<file path="src/rtl/gc_table_serializer.sv">
// rtl/gc_table_serializer.sv - buffers garbled gate tables and streams them out as W-bit words
// A DEPTH-entry FIFO of {gid, t0, t1}; the head entry is sliced into 2K/W words, t0 first, LSW first.

module gc_table_serializer #(
    parameter int K     = 128,
    parameter int S     = 20,
    parameter int W     = 64,
    parameter int DEPTH = 4
) (
    input  logic                       clk,
    input  logic                       rst,
    input  logic                       in_valid,
    output logic                       in_ready,
    input  logic [S-1:0]               in_gid,
    input  logic [K-1:0]               in_t0,
    input  logic [K-1:0]               in_t1,
    output logic                       out_valid,
    input  logic                       out_ready,
    output logic [W-1:0]               out_data,
    output logic [S-1:0]               out_gid,
    output logic                       out_last,
    output logic [$clog2(DEPTH):0]     occupancy,
    output logic [31:0]                table_cnt
);

    localparam int N  = 2 * K / W;
    localparam int PW = $clog2(DEPTH);
    localparam int OW = PW + 1;
    localparam int XW = (N > 1) ? $clog2(N) : 1;

    typedef enum logic {
        IDLE,
        SEND
    } state_t;

    state_t            state;
    state_t            state_next;

    logic [2*K-1:0]    mem_tab [DEPTH];
    logic [S-1:0]      mem_gid [DEPTH];

    logic [PW-1:0]     head;
    logic [PW-1:0]     tail;
    logic [XW-1:0]     widx;

    logic              in_xfer;
    logic              out_xfer;
    logic              last_word;
    logic              pop;

    logic [2*K-1:0]    head_tab;
    logic [W-1:0]      words [N];

    assign in_ready  = (occupancy < OW'(DEPTH));
    assign out_valid = (occupancy != '0);
    assign in_xfer   = in_valid && in_ready;
    assign out_xfer  = out_valid && out_ready;
    assign last_word = (widx == XW'(N - 1));
    assign pop       = out_xfer && last_word;
    assign out_last  = out_valid && last_word;

    // Storage is written without reset; its contents only matter while out_valid is high.
    always_ff @(posedge clk) begin
        if (in_xfer) begin
            mem_tab[tail] <= {in_t1, in_t0};
            mem_gid[tail] <= in_gid;
        end
    end

    assign head_tab = mem_tab[head];
    assign out_gid  = mem_gid[head];

    always_comb begin
        for (int i = 0; i < N; i++) begin
            words[i] = head_tab[i*W +: W];
        end
    end

    assign out_data = words[widx];

    always_ff @(posedge clk) begin
        if (rst) begin
            state <= IDLE;
        end else begin
            state <= state_next;
        end
    end

    always_comb begin
        state_next = state;
        case (state)
            IDLE: begin
                if (in_xfer) begin
                    state_next = SEND;
                end
            end
            SEND: begin
                // Only the final word of the only entry, with nothing arriving, empties the buffer.
                if (pop && (occupancy == OW'(1)) && !in_xfer) begin
                    state_next = IDLE;
                end
            end
            default: state_next = IDLE;
        endcase
    end

    always_ff @(posedge clk) begin
        if (rst) begin
            head      <= '0;
            tail      <= '0;
            widx      <= '0;
            occupancy <= '0;
            table_cnt <= '0;
        end else begin
            if (in_xfer) begin
                tail <= tail + PW'(1);
            end
            if (out_xfer) begin
                widx <= last_word ? '0 : widx + XW'(1);
            end
            if (pop) begin
                head      <= head + PW'(1);
                table_cnt <= table_cnt + 32'd1;
            end
            case ({in_xfer, pop})
                2'b10:   occupancy <= occupancy + OW'(1);
                2'b01:   occupancy <= occupancy - OW'(1);
                default: occupancy <= occupancy;
            endcase
        end
    end

endmodule
</file>
<file path="config.mk">
export PLATFORM = ihp-sg13g2
export DESIGN_NAME = gc_table_serializer
export DESIGN_NICKNAME = d
export VERILOG_FILES = /design/src/rtl/gc_table_serializer.sv
export SDC_FILE = /design/constraint.sdc
export NUM_CORES = 1
export LEC_CHECK = 0
export BUFFER_PORTS_ARGS = -buffer_cell sg13g2_buf_1
export CAP_MARGIN = 20
export CORE_MARGIN = 30
export CORE_UTILIZATION = 45
export DETAILED_ROUTE_END_ITERATION = 10
export GPL_TIMING_DRIVEN = 0
export PLACE_DENSITY = 0.68
export SLEW_MARGIN = 20
export SYNTH_ARGS = -nofsm -noshare
export SYNTH_HDL_FRONTEND = slang
export SYNTH_SLANG_ARGS = --single-unit
</file>
<file path="constraint.sdc">
create_clock -name clk -period 3.5 [get_ports clk]
set_input_delay 0.875 -clock clk [delete_from_list [all_inputs] [get_ports clk]]
set_output_delay 0.875 -clock clk [all_outputs]
set_load 0.1 [all_outputs]
</file>
==> impl_metrics.py, run 1 <==
metrics = {
    "layout": {
        "syn_to_final_growth_pct": 23.4,
        "drive_above_1_share_pct": 9.91,
        "fillers": 10158,
        "n_antenna_cell": 0,
        "regArea_um2": 56200,
        "multiInputGateArea_um2": 34600,
        "fin_area_um2": 117000,
        "layout.nets": 5199,
    },
    "setup_path": {
        "critical_path_required_ns": 2.62,
        "cp_cell_sequence": "buf_2, buf_2, buf_4, buf_2, mux4_1, mux4_1, buf_1",
        "start_kind": "register",
        "path_common_cell": "buf_2",
        "slowest_delay_ns": 0.34,
        "rrSetupSlack_ns": 1.44,
        "setup.worst_path.end_class": "primary output",
        "crit_buf_inv": 5,
        "criticalPathCategory": "register to primary output",
        "crit_arrival_ns": 2.39,
        "path_max_fanout": 8,
        "crit_slowest_cell": "mux4_1",
        "path_delay_family": "buffers and inverters",
    },
    "routing": {
        "routed_wl_mm": 201,
        "wl_metal3_mm": 97.0,
        "remaining_drc_errors": 0,
        "dr.pass1.iters": 6,
        "first_iter_violations": 1014,
        "vias_per_cell": 5.86,
        "vias": 28890,
        "avgRoutedWirePerCell_um": 40.7,
        "routed-wl-metal4_mm": 2.26,
        "drt.antenna.violating_nets": 0,
        "drt-metal2-wl_mm": 101,
    },
    "cts": {
        "cts_setup_buffers": 0,
        "cts.path.max_buffers": 4,
        "cts_tree": "built",
        "cts-buffers-inserted": 193,
        "cts.sinks": 1147,
        "clk_latency_ns": 0.42,
        "cts_root_buffer": "buf_16",
        "cts-hold-fix-buffers": 0,
        "cts.clk_slew.worst_paths_ns": 0.03,
        "htreeDepth": 5,
    },
    "timing": {
        "tightest_slew_ns": 0.548,
        "max_slew_margin_pct": 78.1,
        "hold_viol_final": 0,
        "setup_slack_ns": 0.237,
        "finalSetupTns_ns": 0,
        "post-route-period-util_pct": 93.2,
        "slew_violations": 0,
        "rsz0062_at_grt": "false",
        "timing.final.crit_period_ns": 3.26,
        "finalClockSkew_ns": 0.00768,
        "setup_violations": 0,
        "drv_fanout": 1,
        "max_freq_mhz": 307,
    },
    "floorplanning": {
        "core_um2": 210000,
        "n_tap_cell": 0,
        "row_count": 121,
        "die_x_um": 520,
        "dieArea_um2": 270000,
        "dieHeight_um": 520,
        "initial_utilization_pct": 45.3,
        "ioPinCount": 402,
    },
    "global_routing": {
        "grt_pass1_wl_mm": 282,
        "antenna_found_initial": 14,
        "grt_max_degree": 17,
        "grt_pass1_vias": 32392,
        "track_usage_pct": 9.36,
        "overflow": 0,
    },
    "placed_design": {
        "io_buffers": 400,
        "place_area_um2": 108000,
        "dp_hpwl_mm": 155,
        "post-place-ws_ns": 0.196,
        "place_congestion": 0.530,
    },
    "yosys": {
        "ys_warn_count": 1,
        "synth_top_area_share_pct": 59.1,
        "yosys.cell_types.count": 31,
        "synth_cells": 2988,
        "ys_seq_elements": 1147,
        "synth_area_leaders": "dfrbpq_1, mux2_1, mux4_1, buf_8, buf_4",
        "avgSynthCellArea_um2": 31.8,
        "yosysSeqAreaShare_pct": 59.1,
        "yosysTopAreaCell": "dfrbpq_1",
        "synthesis.area_um2": 95100,
    },
    "outcome": {
        "violations": "fanout limit",
        "outcome": "complete, but fails checks",
    },
    "hold_path": {
        "hp-class": "register to register",
    },
    "flow_run": {
        "maxCapViolCount": 0,
    },
    "power_and_ir_drop": {
        "cellLeakagePower_nw": 6770,
        "p_per_area_nw_per_um2": 380,
        "ir_worst_vdd_v": 0.00823,
    },
}
==> state kept, by name, indices dropped and copies added, names as in the netlist, named ones only <==
name and flops:
table_cnt 32, tail 2, head 2, widx 2
occupancy 3, mem_gid 80, mem_tab 1024
==> power by group <==
part,total [mW],switching [mW],internal (mW)
logic,6.15,2.71,3.43
registers,25.5,1.54,24.0
clock network,12.9,4.20,8.72
total,44.6,8.46,36.1
==> metal layers <==
layer,vias to the layer above,share of wire [%],global-route usage [%]
Metal1,15326,-,-
Metal2,13379,50,21.3
Metal3,169,48,16.5
Metal4,16,1.1,0.0607
Metal5,-,0.050,0
==> Yosys cell counts, drive strengths merged <==
cell type,n
nand3,14
and4,6
nor2,40
and3,8
dfrbpq,1147
nor3,4
mux2,1104
a21o,1
nor2b,2
nand4,13
tiehi,1
a21oi,4
or3,2
inv,6
xor2,28
buf,239
xnor2,10
and2,7
nand2,8
mux4,340
o21ai,4
==> worst paths after layout <==
path                  from               to  cells after the start
max               register     out_data[15]                      7
min          table_cnt[31]    table_cnt[31]                      2
max reg2reg   occupancy[2]  mem_tab[1][248]                     11
min reg2reg  table_cnt[31]    table_cnt[31]                      2
==> cell usage in the layout, fill, tap and decap left out, drive strengths merged <==
| cell | instances |
|---|---|
| a21o | 1 |
| a21oi | 4 |
| and2 | 7 |
| and3 | 8 |
| and4 | 6 |
| buf | 1039 |
| dfrbpq | 1147 |
| inv | 6 |
| mux2 | 1104 |
| mux4 | 340 |
| nand2 | 8 |
| nand3 | 14 |
| nand4 | 13 |
| nor2 | 40 |
| nor2b | 2 |
| nor3 | 4 |
| o21ai | 4 |
| or3 | 2 |
| tiehi | 1147 |
| xnor2 | 10 |
| xor2 | 28 |
==> cell type report <==
class                   instances  share of cell area, %
repair buffers                590                   3.72
tie cells                    1147                   7.10
flip-flops and latches       1147                   47.9
clock buffers                 210                   8.12
plain buffers                 239                   3.63
inverters                       6                 0.0340
multi-input cells            1595                   29.5
==> kinds of logic (layout without fill, tap and decap cells) <==
group	Yosys count	in the layout	share of synthesized area [%]
XOR/XNOR	38	38	0.580
flip-flops	1147	1147	59.1
multiplexers	1444	1444	34.7
buffers and inverters	245	1045	4.51
other	1	1147	0.00763
AND/OR/NAND/NOR	104	104	1.05
AO/OA/AOI/OAI	9	9	0.0897
==> repair_timing <==
action / 4_1_cts / 5_1_grt
setup endpoints to repair: 74 / 24
gates resized for setup: 29 / 19
gates cloned: 0 / 0
==> worst reg2reg max path: cells and delay by family, from the launching register on <==
kind / cells / stage delay (ns)
simple gates: 3 / 0.24
mux: 1 / 0.23
flops: 1 / 0.18
buf+inv: 7 / 1.29
==> stage by stage <==
step	hold WS [ns]	power, mW	utilization [%]	std cells
2_1_floorplan	0.293	30.0	-	4134
3_3_place_gp	0.307	31.5	50.6	4534
3_5_place_dp	0.309	31.8	51.3	4724
4_1_cts	0.317	44.7	55.8	4934
5_1_grt	0.319	45.9	55.8	4934
6_report	0.311	44.6	55.8	4934
Power figures use the tool's default switching activity.
==> inputs of run 2 (changes only) <==
Settings changed: ABC_AREA set to 1, CELL_PAD_IN_SITES_DETAIL_PLACEMENT set to 1, CELL_PAD_IN_SITES_GLOBAL_PLACEMENT set to 2, CORE_UTILIZATION 45 to 40, PLACE_DENSITY 0.68 to 0.85.
==> run 2 against run 1 <==
Effect of this change:
- fmax up 0.49%
- critical path type unchanged
- utilization is 5.2 points lower
- the run still ends with fanout limit unresolved
- sequential share of layout area decreased by 2.2 points
- final cell count grew 71%
- clock power hardly changed
- die area increased by 14%
- largest cell class unchanged
==> impl_metrics.py, run 2 <==
metrics = {
    "outcome": {
        "outcome": "complete, but fails checks",
        "violations": "fanout limit",
    },
    "layout": {
        "drive_above_1_share_pct": 5.85,
        "largest_reg_flops": 1024,
        "syn_to_final_growth_pct": 25.5,
        "final_cell_mix": "o21ai_1, nand2_1, tiehi",
        "layout.nets": 8715,
        "mostFrequentLayoutCell": "o21ai_1",
        "regMostFlops": "mem_tab",
        "reg_top3": "mem_tab: 1024 flops, mem_gid: 80 flops, table_cnt: 32 flops",
    },
    "setup_path": {
        "slowest_delay_ns": 0.32,
        "critical_path_required_ns": 2.62,
        "crit_arrival_ns": 2.37,
        "path_common_cell": "buf_1",
        "crit_slowest_cell": "buf_1",
        "setup.worst_path.end_class": "primary output",
        "criticalPathCategory": "register to primary output",
        "path_max_fanout": 8,
        "cp_cell_sequence": "inv_1, nand2_1, buf_1, buf_4, buf_1, buf_1, a21oi_1, or4_1, buf_4",
        "start_kind": "register",
    },
    "timing": {
        "finalClockSkew_ns": 0.0122,
        "setup_slack_ns": 0.253,
        "max_freq_mhz": 308,
        "rsz0062_at_grt": "false",
        "hold_ws_ns": 0.284,
        "finalSetupTns_ns": 0,
        "tightest_slew_ns": 0.816,
        "post-route-period-util_pct": 92.8,
        "drv_fanout": 1,
        "max_slew_margin_pct": 67.5,
        "timing.final.crit_period_ns": 3.25,
        "hold_viol_final": 0,
        "setup_violations": 0,
        "slew_violations": 0,
    },
    "routing": {
        "dr.pass1.iters": 5,
        "routed_wl_mm": 338,
        "vias_per_cell": 5.99,
        "vias": 50615,
        "drt.antenna.violating_nets": 0,
        "avgRoutedWirePerCell_um": 40.0,
        "first_iter_violations": 3513,
        "remaining_drc_errors": 0,
    },
    "placed_design": {
        "io_buffers": 401,
        "place_congestion": 0.513,
        "dp_hpwl_mm": 265,
        "post-place-ws_ns": -0.293,
    },
    "global_routing": {
        "grt_max_degree": 17,
        "track_usage_pct": 13.7,
        "grt_pass1_vias": 51656,
        "overflow": 0,
        "grt_pass1_wl_mm": 466,
        "antenna_found_initial": 13,
    },
    "yosys": {
        "ys_warn_count": 1,
        "ys_seq_elements": 1147,
        "yosysSeqAreaShare_pct": 57.3,
        "synthTopCellsByCount": "o21ai_1, nand2_1, dfrbpq_1",
        "synth_top_area_share_pct": 57.3,
        "synth_cells": 6270,
        "yosys.cell_types.count": 30,
        "ys.flop_type": "dfrbpq_1",
        "yosysTopAreaCell": "dfrbpq_1",
        "synth_most_common_cell": "o21ai_1",
        "avgSynthCellArea_um2": 15.6,
        "synthesis.area_um2": 98100,
        "synth_area_leaders": "dfrbpq_1, o21ai_1, nand2_1, a21oi_1, nand2b_1",
    },
    "cts": {
        "cts-hold-fix-buffers": 0,
        "clk_latency_ns": 0.44,
        "cts_tree": "built",
        "cts.clk_slew.worst_paths_ns": 0.03,
        "cts_setup_buffers": 0,
        "cts.sinks": 1147,
        "cts-buffers-inserted": 193,
        "cts_root_buffer": "buf_16",
        "htreeDepth": 5,
        "cts.path.max_buffers": 4,
    },
    "power_and_ir_drop": {
        "ir_worst_vdd_v": 0.00713,
        "p_per_area_nw_per_um2": 340,
        "p_total_mw": 41.9,
        "cellLeakagePower_nw": 7420,
    },
    "floorplanning": {
        "dieArea_um2": 308000,
        "dieHeight_um": 555,
        "die_x_um": 555,
        "ioPinCount": 402,
        "row_count": 130,
        "core_um2": 243000,
        "initial_utilization_pct": 40.3,
        "n_tap_cell": 0,
    },
    "flow_run": {
        "maxCapViolCount": 0,
    },
    "hold_path": {
        "hp-class": "register to register",
    },
}
## run 2: changes by cell type after synthesis, sizes merged, moves of 27 or more
cell    previous run  this run
a21oi              4       561
buf              239       488
inv                6       566
mux2            1104         0
mux4             340         0
nand2              8      1175
nand2b             0       512
nand3             14       264
nor3               4        38
o21ai              4      1363
or4                0        64
xor2              28         1
## run 2: where the power goes
part           internal, mW  switching [mW]  total [mW]
clock                  8.73            4.46        13.2
sequential             22.2            1.08        23.3
combinational          1.91            3.47        5.38
total                  32.9            9.01        41.9
## run 2: cell families after synthesis
logic type                share of synthesized area [%]
AOI/OAI and AO/OA                                  18.0
xor gates and xnor gates                         0.0148
buffers and inverters                              6.83
DFF                                                57.3
other                                           0.00740
and+or+nand+nor                                    17.8
## run 2: layer usage
layer / routed length [µm] / part of all wire (%) / GRT usage [%]
Metal2: 169000 / 50 / 32.4
Metal3: 152000 / 45 / 22.5
Metal4: 16200 / 4.8 / 0.835
Metal5: 517 / 0.15 / 0
## run 2: worst paths after layout
path	cells after the start	startpoint	slack, ns	end
setup / recovery	9	widx[1]	0.25	out_data[60]
setup reg to reg	10	occupancy[2]	1.01	mem_tab[2][138]
hold reg to reg	2	mem_tab[0][98]	0.28	mem_tab[0][98]
hold / removal	2	mem_tab[0][98]	0.28	mem_tab[0][98]
## run 2: repair_timing
action / in CTS / in global routing
gates cloned: 0 / 0
setup endpoints to repair: 84 / 84
pin swaps: 0 / 3
endpoints found under the hold margin: 0 / 0
gates resized for setup: 231 / 137
## run 2: area by class of cell
| type | instances | area [µm²] |
|---|---|---|
| Buffer | 486 | 3800 |
| Inverter | 566 | 3090 |
| Tie cell | 1147 | 8320 |
| Clock buffer | 210 | 9530 |
| Antenna cell | 4 | 21.8 |
| Fill cell | 16721 | 120000 |
| Timing Repair Buffer | 826 | 6840 |
| Sequential cell | 1147 | 56200 |
| Multi-Input combinational cell | 4068 | 35300 |
## run 2: per-stage QoR
step | util, % | instance area (µm²) | instances
final | 50.6 | 123000 | 8454
after global routing | 50.6 | 123000 | 8450
after CTS | 50.4 | 123000 | 8451
after detailed placement | 46.2 | 112000 | 8241
after global placement | 44.9 | 109000 | 7817
after floorplan | - | 106000 | 7416
## run 2: critical path, delay by kind of cell (launching register included)
kind / cells / cell delay [ns]
AOI/OAI and AO/OA: 1 / 0.13
DFF: 1 / 0.21
buffers and inverters: 6 / 1.25
and+or+nand+nor: 2 / 0.32
